## config.mk

```make
export PLATFORM = asap7
export DESIGN_NAME = mp_add_seq
export DESIGN_NICKNAME = d
export VERILOG_FILES = /design/src/rtl/mp_add_seq_pkg.sv /design/src/rtl/fa_8bits.sv /design/src/rtl/mp_add_seq.sv
export SDC_FILE = /design/constraint.sdc
export NUM_CORES = 1
export LEC_CHECK = 0
export BUFFER_PORTS_ARGS = -buffer_cell BUFx2_ASAP7_75t_R
export CORE_MARGIN = 1
export CORE_UTILIZATION = 44
export CORNER = TC
export CTS_CLUSTER_SIZE = 8
export DETAILED_ROUTE_END_ITERATION = 8
export PLACE_DENSITY = 0.65
export SLEW_MARGIN = 20
export SYNTH_ARGS = -nofsm -noshare
export SYNTH_HDL_FRONTEND = slang
export SYNTH_SLANG_ARGS = --single-unit
export TNS_END_PERCENT = 1
```

## constraint.sdc

```tcl
# times in ps, capacitances in fF
create_clock -name clk -period 1830 [get_ports clk]
set_input_delay 274.5 -clock clk [delete_from_list [all_inputs] [get_ports clk]]
set_output_delay 274.5 -clock clk [all_outputs]
set_load 0.5 [all_outputs]
```

## src/rtl/mp_add_seq_pkg.sv

```systemverilog
// Shared definitions for the byte-serial add/subtract controllers:
// FSM state encodings and index-width helper.
package mp_add_seq_pkg;

    typedef enum logic [1:0] {
        ST_IDLE = 2'd0,
        ST_RUN  = 2'd1,
        ST_DONE = 2'd2
    } state_t;

    // A single-byte operand still needs a one-bit index register.
    function automatic int idx_width(input int nbytes);
        return (nbytes <= 1) ? 1 : $clog2(nbytes);
    endfunction

endpackage

```

## src/rtl/fa_8bits.sv

```systemverilog
// Purely combinational 8-bit ripple-carry adder, shared by the
// multi-precision sequencers.
module fa_8bits (
    input  logic [7:0] a,
    input  logic [7:0] b,
    input  logic       cin,
    output logic [7:0] sum,
    output logic       cout
);

    logic [8:0] c;

    always_comb begin
        c    = '0;
        sum  = '0;
        c[0] = cin;
        for (int i = 0; i < 8; i++) begin
            sum[i]   = a[i] ^ b[i] ^ c[i];
            c[i + 1] = (a[i] & b[i]) | (c[i] & (a[i] ^ b[i]));
        end
        cout = c[8];
    end

endmodule

```

## src/rtl/mp_add_seq.sv

```systemverilog
// Multi-precision add/subtract sequencer: one fa_8bits reused LSB byte
// first, carry held between bytes, result published only when complete.
module mp_add_seq
    import mp_add_seq_pkg::*;
#(
    parameter int NBYTES = 4
) (
    input  logic                clk,
    input  logic                rst_n,
    input  logic                start,
    input  logic                sub,
    input  logic [8*NBYTES-1:0] a,
    input  logic [8*NBYTES-1:0] b,
    output logic                ready,
    output logic                busy,
    output logic                done,
    output logic [8*NBYTES-1:0] result,
    output logic                cout,
    output logic                ovf
);

    localparam int W  = 8 * NBYTES;
    localparam int IW = idx_width(NBYTES);

    state_t                  state;
    logic [IW-1:0]           idx;
    logic                    carry;
    logic [NBYTES-1:0][7:0]  opa;
    logic [NBYTES-1:0][7:0]  opb;
    logic [NBYTES-1:0][7:0]  work;
    logic [NBYTES-1:0][7:0]  next_work;

    logic [7:0] i0;
    logic [7:0] i1;
    logic [7:0] fa_sum;
    logic       fa_cout;
    logic       last_byte;

    fa_8bits u_fa (
        .a    (i0),
        .b    (i1),
        .cin  (carry),
        .sum  (fa_sum),
        .cout (fa_cout)
    );

    // opb already holds b or ~b, so the adder never sees the sub flag.
    always_comb begin
        i0        = '0;
        i1        = '0;
        next_work = work;
        for (int i = 0; i < NBYTES; i++) begin
            if (idx == IW'(i)) begin
                i0           = opa[i];
                i1           = opb[i];
                next_work[i] = fa_sum;
            end
        end
    end

    assign last_byte = (idx == IW'(NBYTES - 1));
    assign busy      = ~ready;

    always_ff @(posedge clk or negedge rst_n) begin
        if (!rst_n) begin
            state  <= ST_IDLE;
            idx    <= '0;
            carry  <= 1'b0;
            opa    <= '0;
            opb    <= '0;
            work   <= '0;
            ready  <= 1'b1;
            done   <= 1'b0;
            result <= '0;
            cout   <= 1'b0;
            ovf    <= 1'b0;
        end else begin
            case (state)
                ST_IDLE: begin
                    done <= 1'b0;
                    if (start) begin
                        opa   <= a;
                        opb   <= b ^ {W{sub}};
                        carry <= sub;
                        idx   <= '0;
                        ready <= 1'b0;
                        state <= ST_RUN;
                    end
                end
                ST_RUN: begin
                    work  <= next_work;
                    carry <= fa_cout;
                    idx   <= idx + 1'b1;
                    if (last_byte) begin
                        idx    <= '0;
                        result <= next_work;
                        cout   <= fa_cout;
                        ovf    <= (i0[7] == i1[7]) & (fa_sum[7] != i0[7]);
                        done   <= 1'b1;
                        state  <= ST_DONE;
                    end
                end
                ST_DONE: begin
                    done  <= 1'b0;
                    ready <= 1'b1;
                    state <= ST_IDLE;
                end
                default: begin
                    done  <= 1'b0;
                    ready <= 1'b1;
                    state <= ST_IDLE;
                end
            endcase
        end
    end

endmodule
```

## asap7_excerpts/config.mk

```make
# Excerpt of asap7/config.mk
# The design's config.mk overrides what is set with ?=.
export DONT_USE_CELLS          = *x1p*_ASAP7* *xp*_ASAP7*
export DONT_USE_CELLS          += SDF* ICG*
export IO_PLACER_H             ?= M4
export IO_PLACER_V             ?= M5
export MIN_ROUTING_LAYER       ?= M2
export MIN_CLK_ROUTING_LAYER   ?= M4
export MAX_ROUTING_LAYER       ?= M7
```

## asap7_excerpts/tech.lef

```lef
# Excerpt of asap7/lef/asap7_tech_1x_201209.lef
LAYER M2
  TYPE ROUTING ;
  DIRECTION HORIZONTAL ;
  WIDTH 0.018 ;
  PITCH 0.045 0.036 ;
END M2
LAYER M3
  TYPE ROUTING ;
  DIRECTION VERTICAL ;
  PITCH 0.036 ;
  WIDTH 0.018 ;
END M3
LAYER M4
  TYPE ROUTING ;
  DIRECTION HORIZONTAL ;
  PITCH 0.048 ;
  WIDTH 0.024 ;
END M4
LAYER M5
  TYPE ROUTING ;
  DIRECTION VERTICAL ;
  PITCH 0.048 ;
  WIDTH 0.024 ;
END M5
LAYER M6
  TYPE ROUTING ;
  DIRECTION HORIZONTAL ;
  PITCH 0.064 ;
  WIDTH 0.032 ;
END M6
LAYER M7
  TYPE ROUTING ;
  DIRECTION VERTICAL ;
  PITCH 0.064 ;
  WIDTH 0.032 ;
  TYPE ROUTING ;
  DIRECTION VERTICAL ;
END M7
# Excerpt of asap7/lef/asap7sc7p5t_28_R_1x_220121a.lef
SITE asap7sc7p5t
  CLASS CORE ;
  SIZE 0.054 BY 0.270 ;
END asap7sc7p5t
```

## asap7_excerpts/setRC.tcl

```tcl
# Excerpt of asap7/setRC.tcl
# kohm/um and fF/um, for estimates until the routed wires are extracted.
set_layer_rc -layer M2 -resistance 4.62311E-02 -capacitance 1.84542E-01
set_layer_rc -layer M3 -resistance 3.63251E-02 -capacitance 1.53955E-01
set_layer_rc -layer M4 -resistance 2.03083E-02 -capacitance 1.89434E-01
set_layer_rc -layer M5 -resistance 1.93005E-02 -capacitance 1.71593E-01
set_layer_rc -layer M6 -resistance 1.18619E-02 -capacitance 1.76146E-01
set_layer_rc -layer M7 -resistance 1.25311E-02 -capacitance 1.47030E-01
set_wire_rc -signal -resistance 3.23151E-02 -capacitance 1.73323E-01
set_wire_rc -clock -resistance 5.13971E-02 -capacitance 1.44549E-01
```

## asap7_excerpts/cells.lib

```liberty
/* An excerpt, not the whole library; the values are those that the flow read. It holds, for a
   selection of cell families, the type with the most total area after synthesis of the first run.
   It also covers part of the worst setup path after synthesis of the first run. Some of that path's
   arcs have their delay table, with only the index points near the path's slews and loads. Of an
   arc's conditions, only those that set its delay on the path are kept. Further tables are
   examples, with their first few index points only. All files have the units and conditions of the
   first. Everything else is left out. */
/* asap7/lib/NLDM/asap7sc7p5t_AO_RVT_TT_nldm_211120.lib.gz */
library (asap7sc7p5t_AO_RVT_TT_nldm_211120) {
  delay_model : table_lookup;
  capacitive_load_unit (1,ff);
  leakage_power_unit : "1pW";
  time_unit : "1ps";
  voltage_unit : "1V";
  nom_temperature : 25;
  nom_voltage : 0.7;
  operating_conditions (PVT_0P7V_25C) {
    process : 1;
    temperature : 25;
    voltage : 0.7;
  }
  lu_table_template (delay_template_7x7_x1) {
    variable_1 : input_net_transition;
    variable_2 : total_output_net_capacitance;
  }
  cell (AOI21x1_ASAP7_75t_R) {
    area : 0.11664;
    pin (Y) {
      direction : output;
      function : "(!A1 * !B) + (!A2 * !B)";
      timing () {
        related_pin : "B";
        timing_sense : negative_unate;
        timing_type : combinational;
        when : "(A1 * !A2)";
        cell_rise (delay_template_7x7_x1) {
          index_1 ("5, 10, 20, 40");
          index_2 ("0.36, 0.72");
          values ( \
            "8.80199, 10.2761", \
            "10.3047, 11.7541", \
            "13.0771, 14.8806", \
            "16.8376, 19.17" \
          );
        }
      }
    }
    pin (A1) {
      direction : input;
      capacitance : 1.11252;
      rise_capacitance : 1.09883;
      fall_capacitance : 1.11252;
    }
    pin (A2) {
      direction : input;
      capacitance : 0.963289;
      rise_capacitance : 0.963289;
      fall_capacitance : 0.962465;
    }
    pin (B) {
      direction : input;
      capacitance : 1.13437;
      rise_capacitance : 1.13437;
      fall_capacitance : 1.1324;
    }
  }
}
/* asap7/lib/NLDM/asap7sc7p5t_OA_RVT_TT_nldm_211120.lib.gz */
library (asap7sc7p5t_OA_RVT_TT_nldm_211120) {
  cell (OA21x2_ASAP7_75t_R) {
    area : 0.10206;
    leakage_power () {
      value : 177.822;
    }
    pin (Y) {
      direction : output;
      function : "(A1 * B) + (A2 * B)";
    }
    pin (A1) {
      direction : input;
      capacitance : 0.554684;
      rise_capacitance : 0.547145;
      fall_capacitance : 0.554684;
    }
    pin (A2) {
      direction : input;
      capacitance : 0.584891;
      rise_capacitance : 0.583924;
      fall_capacitance : 0.584891;
    }
    pin (B) {
      direction : input;
      capacitance : 0.572654;
      rise_capacitance : 0.572654;
      fall_capacitance : 0.565111;
    }
  }
}
/* asap7/lib/NLDM/asap7sc7p5t_SEQ_RVT_TT_nldm_220123.lib */
library (asap7sc7p5t_SEQ_RVT_TT_nldm_220123) {
  lu_table_template (delay_template_7x7) {
    variable_1 : input_net_transition;
    variable_2 : total_output_net_capacitance;
  }
  power_lut_template (passive_power_template_7x1) {
    variable_1 : input_transition_time;
  }
  cell (DFFASRHQNx1_ASAP7_75t_R) {
    area : 0.37908;
    leakage_power () {
      value : 288.555;
    }
    pin (QN) {
      direction : output;
      function : "IQN";
      timing () {
        related_pin : "CLK";
        timing_sense : non_unate;
        timing_type : rising_edge;
        cell_rise (delay_template_7x7) {
          index_1 ("5, 10, 20");
          index_2 ("2.88, 5.76, 11.52");
          values ( \
            "65.0016, 79.1087, 103.387", \
            "66.7304, 80.8384, 105.117", \
            "70.0939, 84.197, 108.496" \
          );
        }
      }
    }
    pin (CLK) {
      direction : input;
      capacitance : 0.462899;
      rise_capacitance : 0.462899;
      fall_capacitance : 0.461096;
      internal_power () {
        when : "(!D * !RESETN * !SETN * !QN)";
        rise_power (passive_power_template_7x1) {
          index_1 ("5, 10");
          values ( \
            "0.267014, 0.264108" \
          );
        }
      }
    }
    pin (D) {
      direction : input;
      capacitance : 0.561679;
      rise_capacitance : 0.561679;
      fall_capacitance : 0.558755;
    }
    pin (RESETN) {
      direction : input;
      capacitance : 0.73979;
      rise_capacitance : 0.73979;
      fall_capacitance : 0.737324;
    }
    pin (SETN) {
      direction : input;
      capacitance : 1.07945;
      rise_capacitance : 1.07724;
      fall_capacitance : 1.07945;
    }
    ff (IQN,IQNN) {
      clear : "!SETN";
      clocked_on : "CLK";
      next_state : "!D";
      preset : "!RESETN";
    }
  }
}
/* asap7/lib/NLDM/asap7sc7p5t_SIMPLE_RVT_TT_nldm_211120.lib.gz */
library (asap7sc7p5t_SIMPLE_RVT_TT_nldm_211120) {
  lu_table_template (delay_template_7x7_x1) {
    variable_1 : input_net_transition;
    variable_2 : total_output_net_capacitance;
  }
  cell (FAx1_ASAP7_75t_R) {
    area : 0.20412;
    pin (CON) {
      direction : output;
      function : "(!A * !B) + (!A * !CI) + (!B * !CI)";
    }
    pin (SN) {
      direction : output;
      function : "(A * B * !CI) + (A * !B * CI) + (!A * B * CI) + (!A * !B * !CI)";
      timing () {
        related_pin : "CI";
        timing_sense : positive_unate;
        timing_type : combinational;
        when : "(!A * B)";
        cell_fall (delay_template_7x7_x1) {
          index_1 ("20, 40");
          index_2 ("0.72, 1.44, 2.88");
          values ( \
            "40.9192, 54.6979, 82.2491", \
            "47.3049, 60.9557, 88.4718" \
          );
        }
      }
    }
    pin (A) {
      direction : input;
      capacitance : 1.82696;
      rise_capacitance : 1.82329;
      fall_capacitance : 1.82696;
    }
    pin (B) {
      direction : input;
      capacitance : 1.99671;
      rise_capacitance : 1.99586;
      fall_capacitance : 1.99671;
    }
    pin (CI) {
      direction : input;
      capacitance : 1.49446;
      rise_capacitance : 1.4923;
      fall_capacitance : 1.49446;
    }
  }
  cell (NAND2x1_ASAP7_75t_R) {
    area : 0.08748;
    leakage_power () {
      value : 91.2355;
    }
    pin (Y) {
      direction : output;
      function : "(!A) + (!B)";
      timing () {
        related_pin : "B";
        timing_sense : negative_unate;
        timing_type : combinational;
        cell_fall (delay_template_7x7_x1) {
          index_1 ("20, 40, 80, 160");
          index_2 ("0.72, 1.44");
          values ( \
            "10.2158, 13.1088", \
            "12.9037, 16.8992", \
            "15.9811, 21.3879", \
            "19.2702, 26.6206" \
          );
        }
      }
    }
    pin (A) {
      direction : input;
      capacitance : 0.990183;
      rise_capacitance : 0.990183;
      fall_capacitance : 0.953971;
    }
    pin (B) {
      direction : input;
      capacitance : 0.990331;
      rise_capacitance : 0.988843;
      fall_capacitance : 0.990331;
    }
  }
}
```

== Use of the excerpt's cells after synthesis of the first run ==
{| class="wikitable"
|+ Cells by type
! cell type !! count !! total area (sq um)
|-
| DFFASRHQNx1 || 129 || 48.901
|-
| NAND2x1 || 77 || 6.736
|-
| OA21x2 || 61 || 6.226
|-
| AOI21x1 || 33 || 3.849
|-
| FAx1 || 8 || 1.633
|-
| other types (24) || 327 || 29.524
|-
| all cells || 635 || 96.870
|}

== Slew, load and delay along the worst setup path after synthesis of the first run ==
Ideal clock, no wire load.

* Path type: reg-to-reg
* Clock arrival at the launching flip-flop: 0.0 ps

{| class="wikitable"
|+ Arcs
! cell type !! pins !! edges !! input slew (ps) !! load capacitance (fF) !! cell delay (ps)
|-
| DFFASRHQNx1 || CLK->QN || rise->rise || 0.0 || 3.25 || 65.1
|-
| BUFx2 || A->Y || rise->rise || 42.4 || 6.28 || 38.6
|-
| BUFx2 || A->Y || rise->rise || 31.7 || 9.89 || 43.1
|-
| NAND2x1 || B->Y || rise->fall || 46.9 || 0.39 || 11.5
|-
| OA211x2 || B->Y || fall->fall || 13.6 || 0.57 || 35.6
|-
| AO21x1 || B->Y || fall->fall || 12.6 || 2.00 || 27.8
|-
| FAx1 || B->CON || fall->rise || 18.2 || 0.62 || 23.8
|-
| INVx1 || A->Y || rise->fall || 33.6 || 1.83 || 18.1
|-
| FAx1 || A->CON || fall->rise || 20.1 || 0.62 || 23.2
|-
| INVx1 || A->Y || rise->fall || 33.5 || 1.83 || 18.0
|-
| FAx1 || A->CON || fall->rise || 20.1 || 0.62 || 23.2
|-
| INVx1 || A->Y || rise->fall || 33.5 || 1.83 || 18.0
|-
| FAx1 || A->CON || fall->rise || 20.1 || 0.62 || 23.2
|-
| INVx1 || A->Y || rise->fall || 33.5 || 1.83 || 18.0
|-
| FAx1 || A->CON || fall->rise || 20.1 || 0.62 || 23.2
|-
| INVx1 || A->Y || rise->fall || 33.5 || 1.83 || 18.0
|-
| FAx1 || A->CON || fall->rise || 20.1 || 0.62 || 23.2
|-
| INVx1 || A->Y || rise->fall || 33.5 || 1.83 || 18.0
|-
| FAx1 || A->CON || fall->rise || 20.1 || 1.10 || 27.0
|-
| INVx1 || A->Y || rise->fall || 40.7 || 1.96 || 20.4
|-
| FAx1 || CI->SN || fall->fall || 22.6 || 1.88 || 63.9
|-
| AND2x2 || A->Y || fall->fall || 46.5 || 1.13 || 33.0
|-
| AOI21x1 || B->Y || fall->rise || 10.2 || 0.56 || 11.2
|}

* Data arrival time: 625.1 ps
* Required time: 1805.3 ps
* Setup slack: 1180.2 ps

==> results.yml, run 1 <==
logic_synthesis:
  netlist_instances: 635
  synth_area_um2: 96.87
  synth_area_leader_cell: "DFFASRHQNx1"
  ys_types: 29
  synth-seq-area-share_pct: 50.48
  yosys_warnings: 1
  synth.top_cell.area_share_pct: 50.48
  avgSynthCellArea_um2: 0.1526
  yosys-top-cells-area: "DFFASRHQNx1 50%, NAND2x1 7.0%, OA21x2 6.4%"
  synth_seq_cells: 129
placed_design:
  place_hpwl_um: 1318
  portBuffers: 104
  globalplace.congestion: 0.5567
grt:
  grt_remaining_overflow: 0
  grt_pass1_wl_um: 2875
  grt_pass1_vias: 5855
  track_usage_pct: 7.889
  grt_max_degree: 74
clock_tree:
  clk_pin_slew_ps: 14
  post_cts.repair.setup_buffers: 0
  h-tree-depth: 4
  numCtsBuffers: 17
  post_cts_resized: 0
  hold_buffers: 0
  worstSkewPairLatency_ps: 84
  cts.sinks: 129
  clock_path_buffers: 2
  cts_tree: "built"
  root_buffer: "BUFx4"
run:
  maxCapViolations: 0
finish:
  antenna_cells: 0
  final_util_pct: 53.60
  final_net_count: 927
  drive_above_1_share_pct: 36.04
  mostFrequentLayoutCells: "129 x DFFASRHQNx1, 129 x TIEHIx1, 104 x BUFx2"
  areaGrowthSynthToFinish_pct: 19.37
critical_path:
  crit_slowest_cell: "DFFASRHQNx1"
  critPathLaunchType: "register"
  crit_family: "adder cells"
  ff2ff_path_depth: 20
  path_buf_inv: 8
  arrival_ps: 855
  cp.depth: 20
  crit_type: "register to register"
  required_ps: 1889
  crit_chain: "INVx1 -> OA211x2 -> AO21x1 -> FAx1 -> INVx1 -> FAx1 -> INVx1 -> FAx1 -> INVx1 -> FAx1 -> INVx1 -> FAx1 -> INVx1 -> FAx1 -> INVx1 -> FAx1 -> INVx1 -> FAx1 -> AND2x2 -> AOI21x1"
  crit_path_max_incr_delay_ps: 132
  worstSetupEndpointType: "register"
  critPathMaxFanout: 25
min_path:
  hold_path_class: "register to register"
  holdPathStages: 1
route:
  first_pass_iters: 3
  dr_total_vias: 6018
  vias_per_cell: 6.198
  routedWlPerCell_um: 1.821
  drt_first_iter_violations: 120
  drc: 0
  wl_um: 1768
  detail-route-antenna-nets: 0
floorplan:
  die-area_um2: 283.5
  ios: 105
  start_util_pct: 44.90
  rows: 54
  coreArea_um2: 215.7
  die_w_um: 16.84
  die_h_um: 16.84
sta:
  rsz0062_at_grt: "no"
  finalSetupTns_ps: 0
  fmax_ghz: 1.256
  worst_slew_pin_slew_ps: 205.0
  max-slew-margin-rel_pct: 35.94
  finalMaxSlewViolations: 0
  finalSetupViolCount: 0
  fin_worst_skew_ps: 5.762
  hold_viol: 0
  period_share_pct: 43.49
  fin_crit_ps: 795.9
power:
  vdd_drop_max_v: 0.001742
  power.density_mw_per_mm2: 4502
  power_mw: 0.5206
  p_leak_nw: 76.73
outcome:
  status: "complete, no violations"
-- cell type report --
class | count | area (um2)
clock buffers | 26 | 5.016
clock inverters | 5 | 0.4228
fillers | 1117 | 100.1
inverters | 71 | 3.164
multi-input cells | 393 | 41.09
flip-flops and latches | 129 | 48.90
well taps | 108 | 3.149
tie cells | 129 | 5.642
repair buffers | 110 | 8.252
-- layer usage --
metal	track usage (%)	wire [um]	up-vias
M1	-	-	2306
M2	18.57	712	3346
M3	14.87	843	299
M4	3.075	147	63
M5	2.439	64	2
M6	0	0	2
M7	0	0	-
-- report_power, final --
part           switching (mW)  internal, mW  total, mW
Clock                  0.0331        0.0571     0.0901
Sequential             0.0302         0.148      0.178
Combinational           0.134         0.119      0.253
-- cell families (layout without fill, tap and decap cells) --
family / after synthesis / after routing / share of synthesized area, %
other: 1 / 129 / 0.04515
AO/OA/AOI/OAI: 179 / 179 / 19.66
AND/OR/NAND/NOR: 174 / 174 / 15.77
XOR/XNOR: 32 / 32 / 5.298
flip-flops: 129 / 129 / 50.48
adder cells (fa/ha/maj): 8 / 8 / 1.686
buffers and inverters: 112 / 212 / 7.059
-- flip-flops by register name (all words and copies together) (netlist names), 2 cells and up --
| signal | flops |
|---|---|
| state | 2 |
| opa | 32 |
| result | 32 |
| opb | 32 |
| idx | 2 |
| work | 24 |
-- per-stage QoR --
stage               instances  area (um2)  worst slack (ps)  hold WS, ps
floorplan                 763       102.5              1180        55.99
global placement          938       109.9              1050        58.70
detailed placement        940       110.2              1036        58.77
CTS                       971       115.6              1035        58.42
global route              971       115.6             992.5        59.55
finish                    971       115.6              1034        58.21
-- path summary, 6_finish.rpt --
kind / end / startpoint / slack, ps
worst max register to register: result[31]$_DFFE_PN0P_ / idx[0]$_DFFE_PN0P_ / 1034
min in group asynchronous: result[1]$_DFFE_PN0P_ / rst_n / 218
worst max-delay path: result[31]$_DFFE_PN0P_ / idx[0]$_DFFE_PN0P_ / 1034
worst min register to register: result[25]$_DFFE_PN0P_ / result[25]$_DFFE_PN0P_ / 58
worst min-delay path: result[25]$_DFFE_PN0P_ / result[25]$_DFFE_PN0P_ / 58
max in group asynchronous: ready$_DFFE_PN1P_ / rst_n / 1426
-- synthesized netlist by cell type (all sizes together) --
cell and n:
DFFASRHQN 129, NAND2 77, INV 71, OA21 61
AO21 54, AND2 47, BUF 41, AOI21 33
NOR2 33, XOR2 18, OA211 15, XNOR2 14
OR2 9, FA 8, OAI21 7, AND4 4
AO211 4, OR3 3, OAI22 2, AND3 1
AO222 1, AO22 1, AOI22 1, TIEHI 1
No activity file was read; power rests on OpenSTA's default activity.
==> run 2, diff against run 1 <==
==> constraint.sdc (replaced) <==
# times in ps, capacitances in fF
create_clock -name clk -period 820 [get_ports clk]
set_input_delay 123 -clock clk [delete_from_list [all_inputs] [get_ports clk]]
set_output_delay 123 -clock clk [all_outputs]
set_load 0.5 [all_outputs]
==> results.yml, run 2 (same netlist as run 1, synthesis figures left out) <==
finish:
  design_area_um2: 115.7
  mostFrequentLayoutCells: "129 x DFFASRHQNx1, 129 x TIEHIx1, 106 x BUFx2"
  drive_above_1_share_pct: 36.18
  final_net_count: 928
  antenna_cells: 0
  fill_cells: 1142
  areaGrowthSynthToFinish_pct: 19.43
  biggestRegsByFlops: "opa x32, opb x32, result x32"
sta:
  hold_viol: 0
  finalSetupTns_ps: 0
  worst_slew_pin_slew_ps: 228.2
  finalMaxSlewViolations: 0
  rsz0062_at_grt: "no"
  fin_worst_skew_ps: 4.760
  fmax_ghz: 1.454
  finalSetupViolCount: 0
  fin_crit_ps: 687.8
  max-slew-margin-rel_pct: 28.67
  period_share_pct: 83.88
grt:
  busiest_layer: "M2"
  use_m4_pct: 2.881
  track_usage_pct: 7.892
  m3_usage_pct: 15.08
  grt_pass1_wl_um: 2872
  grt_max_degree: 87
  grt_remaining_overflow: 0
  grt_pass1_vias: 5817
  use_m2_pct: 18.25
run:
  maxCapViolations: 0
route:
  drc: 0
  wl_um: 1770
  vias_per_cell: 6.232
  first_pass_iters: 4
  routedWlPerCell_um: 1.819
  dr_total_vias: 6064
  drt_first_iter_violations: 202
  detail-route-antenna-nets: 0
min_path:
  hold_path_class: "register to register"
placed_design:
  globalplace.congestion: 0.5510
  place_area_um2: 110.3
  portBuffers: 104
  place_hpwl_um: 1311
critical_path:
  regToRegSetupSlack_ps: 132
  required_ps: 879
  critPathMaxFanout: 26
  worstSetupEndpointType: "register"
  arrival_ps: 747
  critPathLaunchType: "register"
  crit_type: "register to register"
clock_tree:
  numCtsBuffers: 17
  hold_buffers: 0
  post_cts.repair.setup_buffers: 0
  h-tree-depth: 4
  cts_tree: "built"
  clock_path_buffers: 2
  post_cts_resized: 0
  clk_pin_slew_ps: 14
  root_buffer: "BUFx4"
  cts.sinks: 129
  worstSkewPairLatency_ps: 83
floorplan:
  die-area_um2: 283.5
  die_w_um: 16.84
  ios: 105
  start_util_pct: 44.90
  die_h_um: 16.84
  coreArea_um2: 215.7
  rows: 54
power:
  vdd_drop_max_v: 0.003639
  power.density_mw_per_mm2: 10020
  p_leak_nw: 76.63
outcome:
  status: "complete, no violations"
run 2: cell count changes in the layout (fill, tap and decap cells not counted):
cell,before,now
INVx3,1,2
INVx5,1,2
BUFx8,2,1
BUFx3,4,5
BUFx2,104,106
INVx4,4,2
run 2: critical path, cell delays in order, from the launching register on:
cell         delay [ps]
DFFASRHQNx1          92
BUFx3                61
NOR2x1               19
AO21x1               24
AO21x1               26
FAx1                 25
INVx1                19
FAx1                 25
INVx1                19
FAx1                 24
INVx1                19
FAx1                 24
INVx1                19
FAx1                 24
INVx1                18
FAx1                 25
INVx1                19
FAx1                 29
INVx1                22
FAx1                 75
AND2x2               40
AOI21x1              13
run 2: metrics by stage:
stage / total power [mW] / hold WS (ps) / setup slack (ps) / util [%] / instances
finish: 1.160 / 57.57 / 132.2 / 53.63 / 973
global route: 1.205 / 54.10 / 97.50 / 53.63 / 973
CTS: 1.165 / 56.12 / 135.2 / 53.63 / 973
detailed placement: 0.9649 / 58.74 / 135.8 / 51.12 / 941
global placement: 0.9579 / 58.88 / 148.3 / 51.12 / 941
floorplan: 0.8721 / 55.99 / 170.2 / - / 763
run 2: cell type report:
cell class	count	area, um2	area share, %
multi-input combinational	393	41.09	35.51
tie	129	5.642	4.877
sequential	129	48.90	42.27
clock inverter	5	0.4228	0.3655
inverter	71	3.164	2.735
timing repair buffer	111	8.340	7.209
tap	108	3.149	2.722
clock buffer	27	4.986	4.310
run 2: layer usage:
layer,vias up,share of wire [%],routed length [um]
M1,2309,-,-
M2,3390,39,685
M3,298,49,866
M4,67,8.5,150
M5,0,3.8,68
M6,0,0,0
M7,-,0,0
run 2: worst paths after layout:
| check | start | to | cells after the start |
|---|---|---|---|
| max in group asynchronous | rst_n | opb[7]$_DFFE_PN0P_ | 2 |
| min reg2reg | result[27]$_DFFE_PN0P_ | result[27]$_DFFE_PN0P_ | 1 |
| min | result[27]$_DFFE_PN0P_ | result[27]$_DFFE_PN0P_ | 1 |
| min in group asynchronous | rst_n | result[2]$_DFFE_PN0P_ | 1 |
| max reg2reg | idx[1]$_DFFE_PN0P_ | result[31]$_DFFE_PN0P_ | 21 |
| max | idx[1]$_DFFE_PN0P_ | result[31]$_DFFE_PN0P_ | 21 |
run 2: report_power, final:
part | leakage, nW | total, mW | internal (mW) | switching [mW]
clock | 7.80 | 0.200 | 0.126 | 0.0744
sequential | 23.7 | 0.395 | 0.329 | 0.0655
combinational | 45.2 | 0.565 | 0.266 | 0.299
total | 76.6 | 1.16 | 0.721 | 0.439
==> run 3, diff against run 2 <==
--- a/config.mk
+++ b/config.mk
@@ -5,13 +5,14 @@
 export SDC_FILE = /design/constraint.sdc
 export NUM_CORES = 1
 export LEC_CHECK = 0
+export ABC_AREA = 1
 export BUFFER_PORTS_ARGS = -buffer_cell BUFx2_ASAP7_75t_R
 export CORE_MARGIN = 1
 export CORE_UTILIZATION = 44
 export CORNER = TC
 export CTS_CLUSTER_SIZE = 8
 export DETAILED_ROUTE_END_ITERATION = 8
-export PLACE_DENSITY = 0.65
+export PLACE_DENSITY = 0.68
 export SLEW_MARGIN = 20
 export SYNTH_ARGS = -nofsm -noshare
 export SYNTH_HDL_FRONTEND = slang
==> constraint.sdc (replaced) <==
# times in ps, capacitances in fF
create_clock -name clk -period 580 [get_ports clk]
set_input_delay 87 -clock clk [delete_from_list [all_inputs] [get_ports clk]]
set_output_delay 87 -clock clk [all_outputs]
set_load 0.5 [all_outputs]
==> results.yml, run 3 <==
grt:
  grt_pass1_vias: 6064
  busiest_layer: "M2"
  grt_max_degree: 131
  grt_remaining_overflow: 0
  track_usage_pct: 8.494
  use_m2_pct: 19.17
  grt_pass1_wl_um: 3044
  use_m4_pct: 2.939
  m3_usage_pct: 17.00
finish:
  areaGrowthSynthToFinish_pct: 23.03
  mostFrequentLayoutCells: "132 x AO21x1, 129 x DFFASRHQNx1, 129 x TIEHIx1"
  antenna_cells: 0
  final_common_cell: "AO21x1"
  design_area_um2: 120.3
  drive_above_1_share_pct: 27.66
  final_net_count: 985
  final_util_pct: 55.58
  seqCellArea_um2: 48.90
  multi_input_area_um2: 41.00
  biggestRegsByFlops: "opa x32, opb x32, result x32"
  fill_cells: 1170
critical_path:
  r2r-end: "result[15]$_DFFE_PN0P_"
  required_ps: 644
  crit_type: "register to register"
  critPathLaunchType: "register"
  crit_slowest_cell: "DFFASRHQNx1"
  worstSetupEndpointType: "register"
  arrival_ps: 701
  rr_startpoint: "idx[1]$_DFFE_PN0P_"
  crit_path_max_incr_delay_ps: 72
  critPathMaxFanout: 4
  cp_common_cell: "FAx1"
  regToRegSetupSlack_ps: -57
  ff2ff_path_depth: 24
  crit_chain: "INVx2 -> NOR2x2 -> INVx3 -> OAI22x1 -> AO221x1 -> FAx1 -> INVx1 -> FAx1 -> INVx1 -> FAx1 -> INVx1 -> FAx1 -> INVx1 -> FAx1 -> INVx1 -> FAx1 -> INVx1 -> FAx1 -> INVx1 -> FAx1 -> BUFx3 -> AO21x1 -> NOR2x1 -> AO21x1"
power:
  p_sw_mw: 0.7307
  power_mw: 1.834
  swShare_pct: 39.85
  vdd_drop_max_v: 0.005446
  power_frac_seq_pct: 28.6
  pwr-share-clk_pct: 15.5
  comb_power_share_pct: 55.9
  p_leak_nw: 77.93
  intPower_mw: 1.103
  power.density_mw_per_mm2: 15240
clock_tree:
  root_buffer: "BUFx4"
  clk_pin_slew_ps: 14
  cts_tree: "built"
  numCtsBuffers: 17
  h-tree-depth: 4
  cts.sinks: 129
  worstSkewPairLatency_ps: 85
  clock_path_buffers: 2
floorplan:
  die_w_um: 16.91
  die-area_um2: 285.9
  rows: 54
  die_h_um: 16.91
  ios: 105
  start_util_pct: 45.18
  coreArea_um2: 216.5
logic_synthesis:
  yosys-top-cells-area: "DFFASRHQNx1 50%, AO21x1 12%, NOR2x1 11%"
  synthSimpleGateAreaFrac_pct: 14.82
  synthAdderAreaFrac_pct: 1.669
  yosysMostFrequentCell: "AO21x1"
  synth_area_leader_cell: "DFFASRHQNx1"
  ys_types: 30
  netlist_instances: 659
  synth_comb_area_leader: "compound AO/OA/AOI/OAI gates"
  synth_seq_cells: 129
  synth.top_cell.area_share_pct: 49.99
  ys_top_cells_by_count: "132 x AO21x1, 129 x DFFASRHQNx1, 126 x NOR2x1, 83 x INVx1, 32 x XOR2x2"
  ys_async_sr_fraction_pct: 100.0
  synth-xor-area-share_pct: 5.247
  avgSynthCellArea_um2: 0.1484
  synth-seq-area-share_pct: 49.99
  yosys_warnings: 1
  synth_area_um2: 97.82
  synth_compound_area_share_pct: 20.12
  synth_ff_type: "DFFASRHQNx1"
placed_design:
  place_area_um2: 113.4
  portBuffers: 104
  place_worst_setup_slack_ps: -70.69
  globalplace.congestion: 0.5686
  place_hpwl_um: 1384
sta:
  worst_slew_pin_slew_ps: 153.5
  fmax_ghz: 1.570
  rsz0062_at_grt: "yes"
  period_share_pct: 109.8
  fin_worst_skew_ps: 5.071
  finalSetupViolCount: 14
  layout_setup_ws_ps: -57.11
  whs_ps: 9.792
  max-slew-margin-rel_pct: 52.02
  finalMaxSlewViolations: 0
  hold_viol: 0
  fin_crit_ps: 637.1
route:
  drc: 0
  wirelength_m2_um: 721
  wl_um: 1920
  drt_first_iter_violations: 183
  dr_wl_m3_um: 961
  routedWlPerCell_um: 1.864
  wl_m4_um: 160
  dr_total_vias: 6476
  vias_per_cell: 6.287
  first_pass_iters: 3
  detail-route-antenna-nets: 0
run:
  maxCapViolations: 0
outcome:
  status: "finished with violations"
  violations: "setup timing"
min_path:
  hold_path_class: "primary input to async pin"
[run 3: changes by cell type after synthesis, sizes merged, moves of 15 or more]
cell,before,now
NAND2,77,11
INV,71,87
AOI21,33,14
OA211,15,0
NOR2,33,129
OA21,61,17
AO21,54,135
AND2,47,12
[run 3: how the worst max path moves through the flow]
stage / start / endpoint / slack, ps / cells past startpoint
after floorplan: idx[1]$_DFFE_PN0P_ / result[7]$_DFFE_PN0P_ / -128 / 25
after global placement: idx[0]$_DFFE_PN0P_ / result[23]$_DFFE_PN0P_ / -61 / 22
after detailed placement: idx[0]$_DFFE_PN0P_ / result[23]$_DFFE_PN0P_ / -71 / 22
after CTS: idx[1]$_DFFE_PN0P_ / result[15]$_DFFE_PN0P_ / -57 / 24
after global routing: idx[1]$_DFFE_PN0P_ / result[15]$_DFFE_PN0P_ / -85 / 24
final: idx[1]$_DFFE_PN0P_ / result[15]$_DFFE_PN0P_ / -57 / 24
[run 3: timing repair]
action / 4_1_cts / 5_1_grt
hold buffers: 0 / 0
setup buffers: 1 / 1
endpoints found under the setup margin: 15 / 16
gates resized for setup: 2 / 0
cloned: 0 / 0
pin swaps: 3 / 3
[run 3: through the flow]
| stage | instances | setup TNS, ps |
|---|---|---|
| final | 1030 | -537.1 |
| after CTS | 1026 | -536.1 |
| after global placement | 993 | -575.5 |
| after detailed placement | 993 | -696.7 |
| after floorplan | 787 | -1281 |
| after global routing | 1030 | -921.5 |
[run 3: area by class of cell]
cell class	instances	area share, %
timing repair buffer	144	10.25
tie	129	4.689
multi-input combinational	401	34.07
sequential	129	40.63
clock inverter	5	0.3635
tap	108	2.617
inverter	87	3.259
clock buffer	27	4.119
[run 3: routing by layer]
layer,up-vias,share of wire [%]
M1,2455,-
M2,3609,38
M3,339,50
M4,73,8.3
M5,0,4.0
M6,0,0
M7,-,0
[run 3: logic make-up (layout without fill, tap and decap cells)]
logic type,count (synthesis),in the layout
AO/OA/AOI/OAI,198,198
XOR/XNOR,32,32
other,1,129
buffers and inverters,128,263
flip-flops,129,129
AND/OR/NAND/NOR,163,163
adder cells (fa/ha/maj),8,8
[run 3: power by group through the flow]
stage | logic [mW] | registers, mW | clock network (mW)
floorplan | 0.786 | 0.519 | 0
CTS | 1.02 | 0.525 | 0.287
detailed placement | 1.01 | 0.532 | 0
global placement | 1.01 | 0.532 | 0
global route | 1.08 | 0.531 | 0.296
finish | 1.03 | 0.524 | 0.284
[run 3: critical path: cells and delay by family, from the launching register on]
kind / cells / cell delay (ps)
AO/OA/AOI/OAI: 4 / 96
adder cells (fa/ha/maj): 8 / 231
buffers and inverters: 10 / 187
flip-flops: 1 / 72
AND/OR/NAND/NOR: 2 / 28
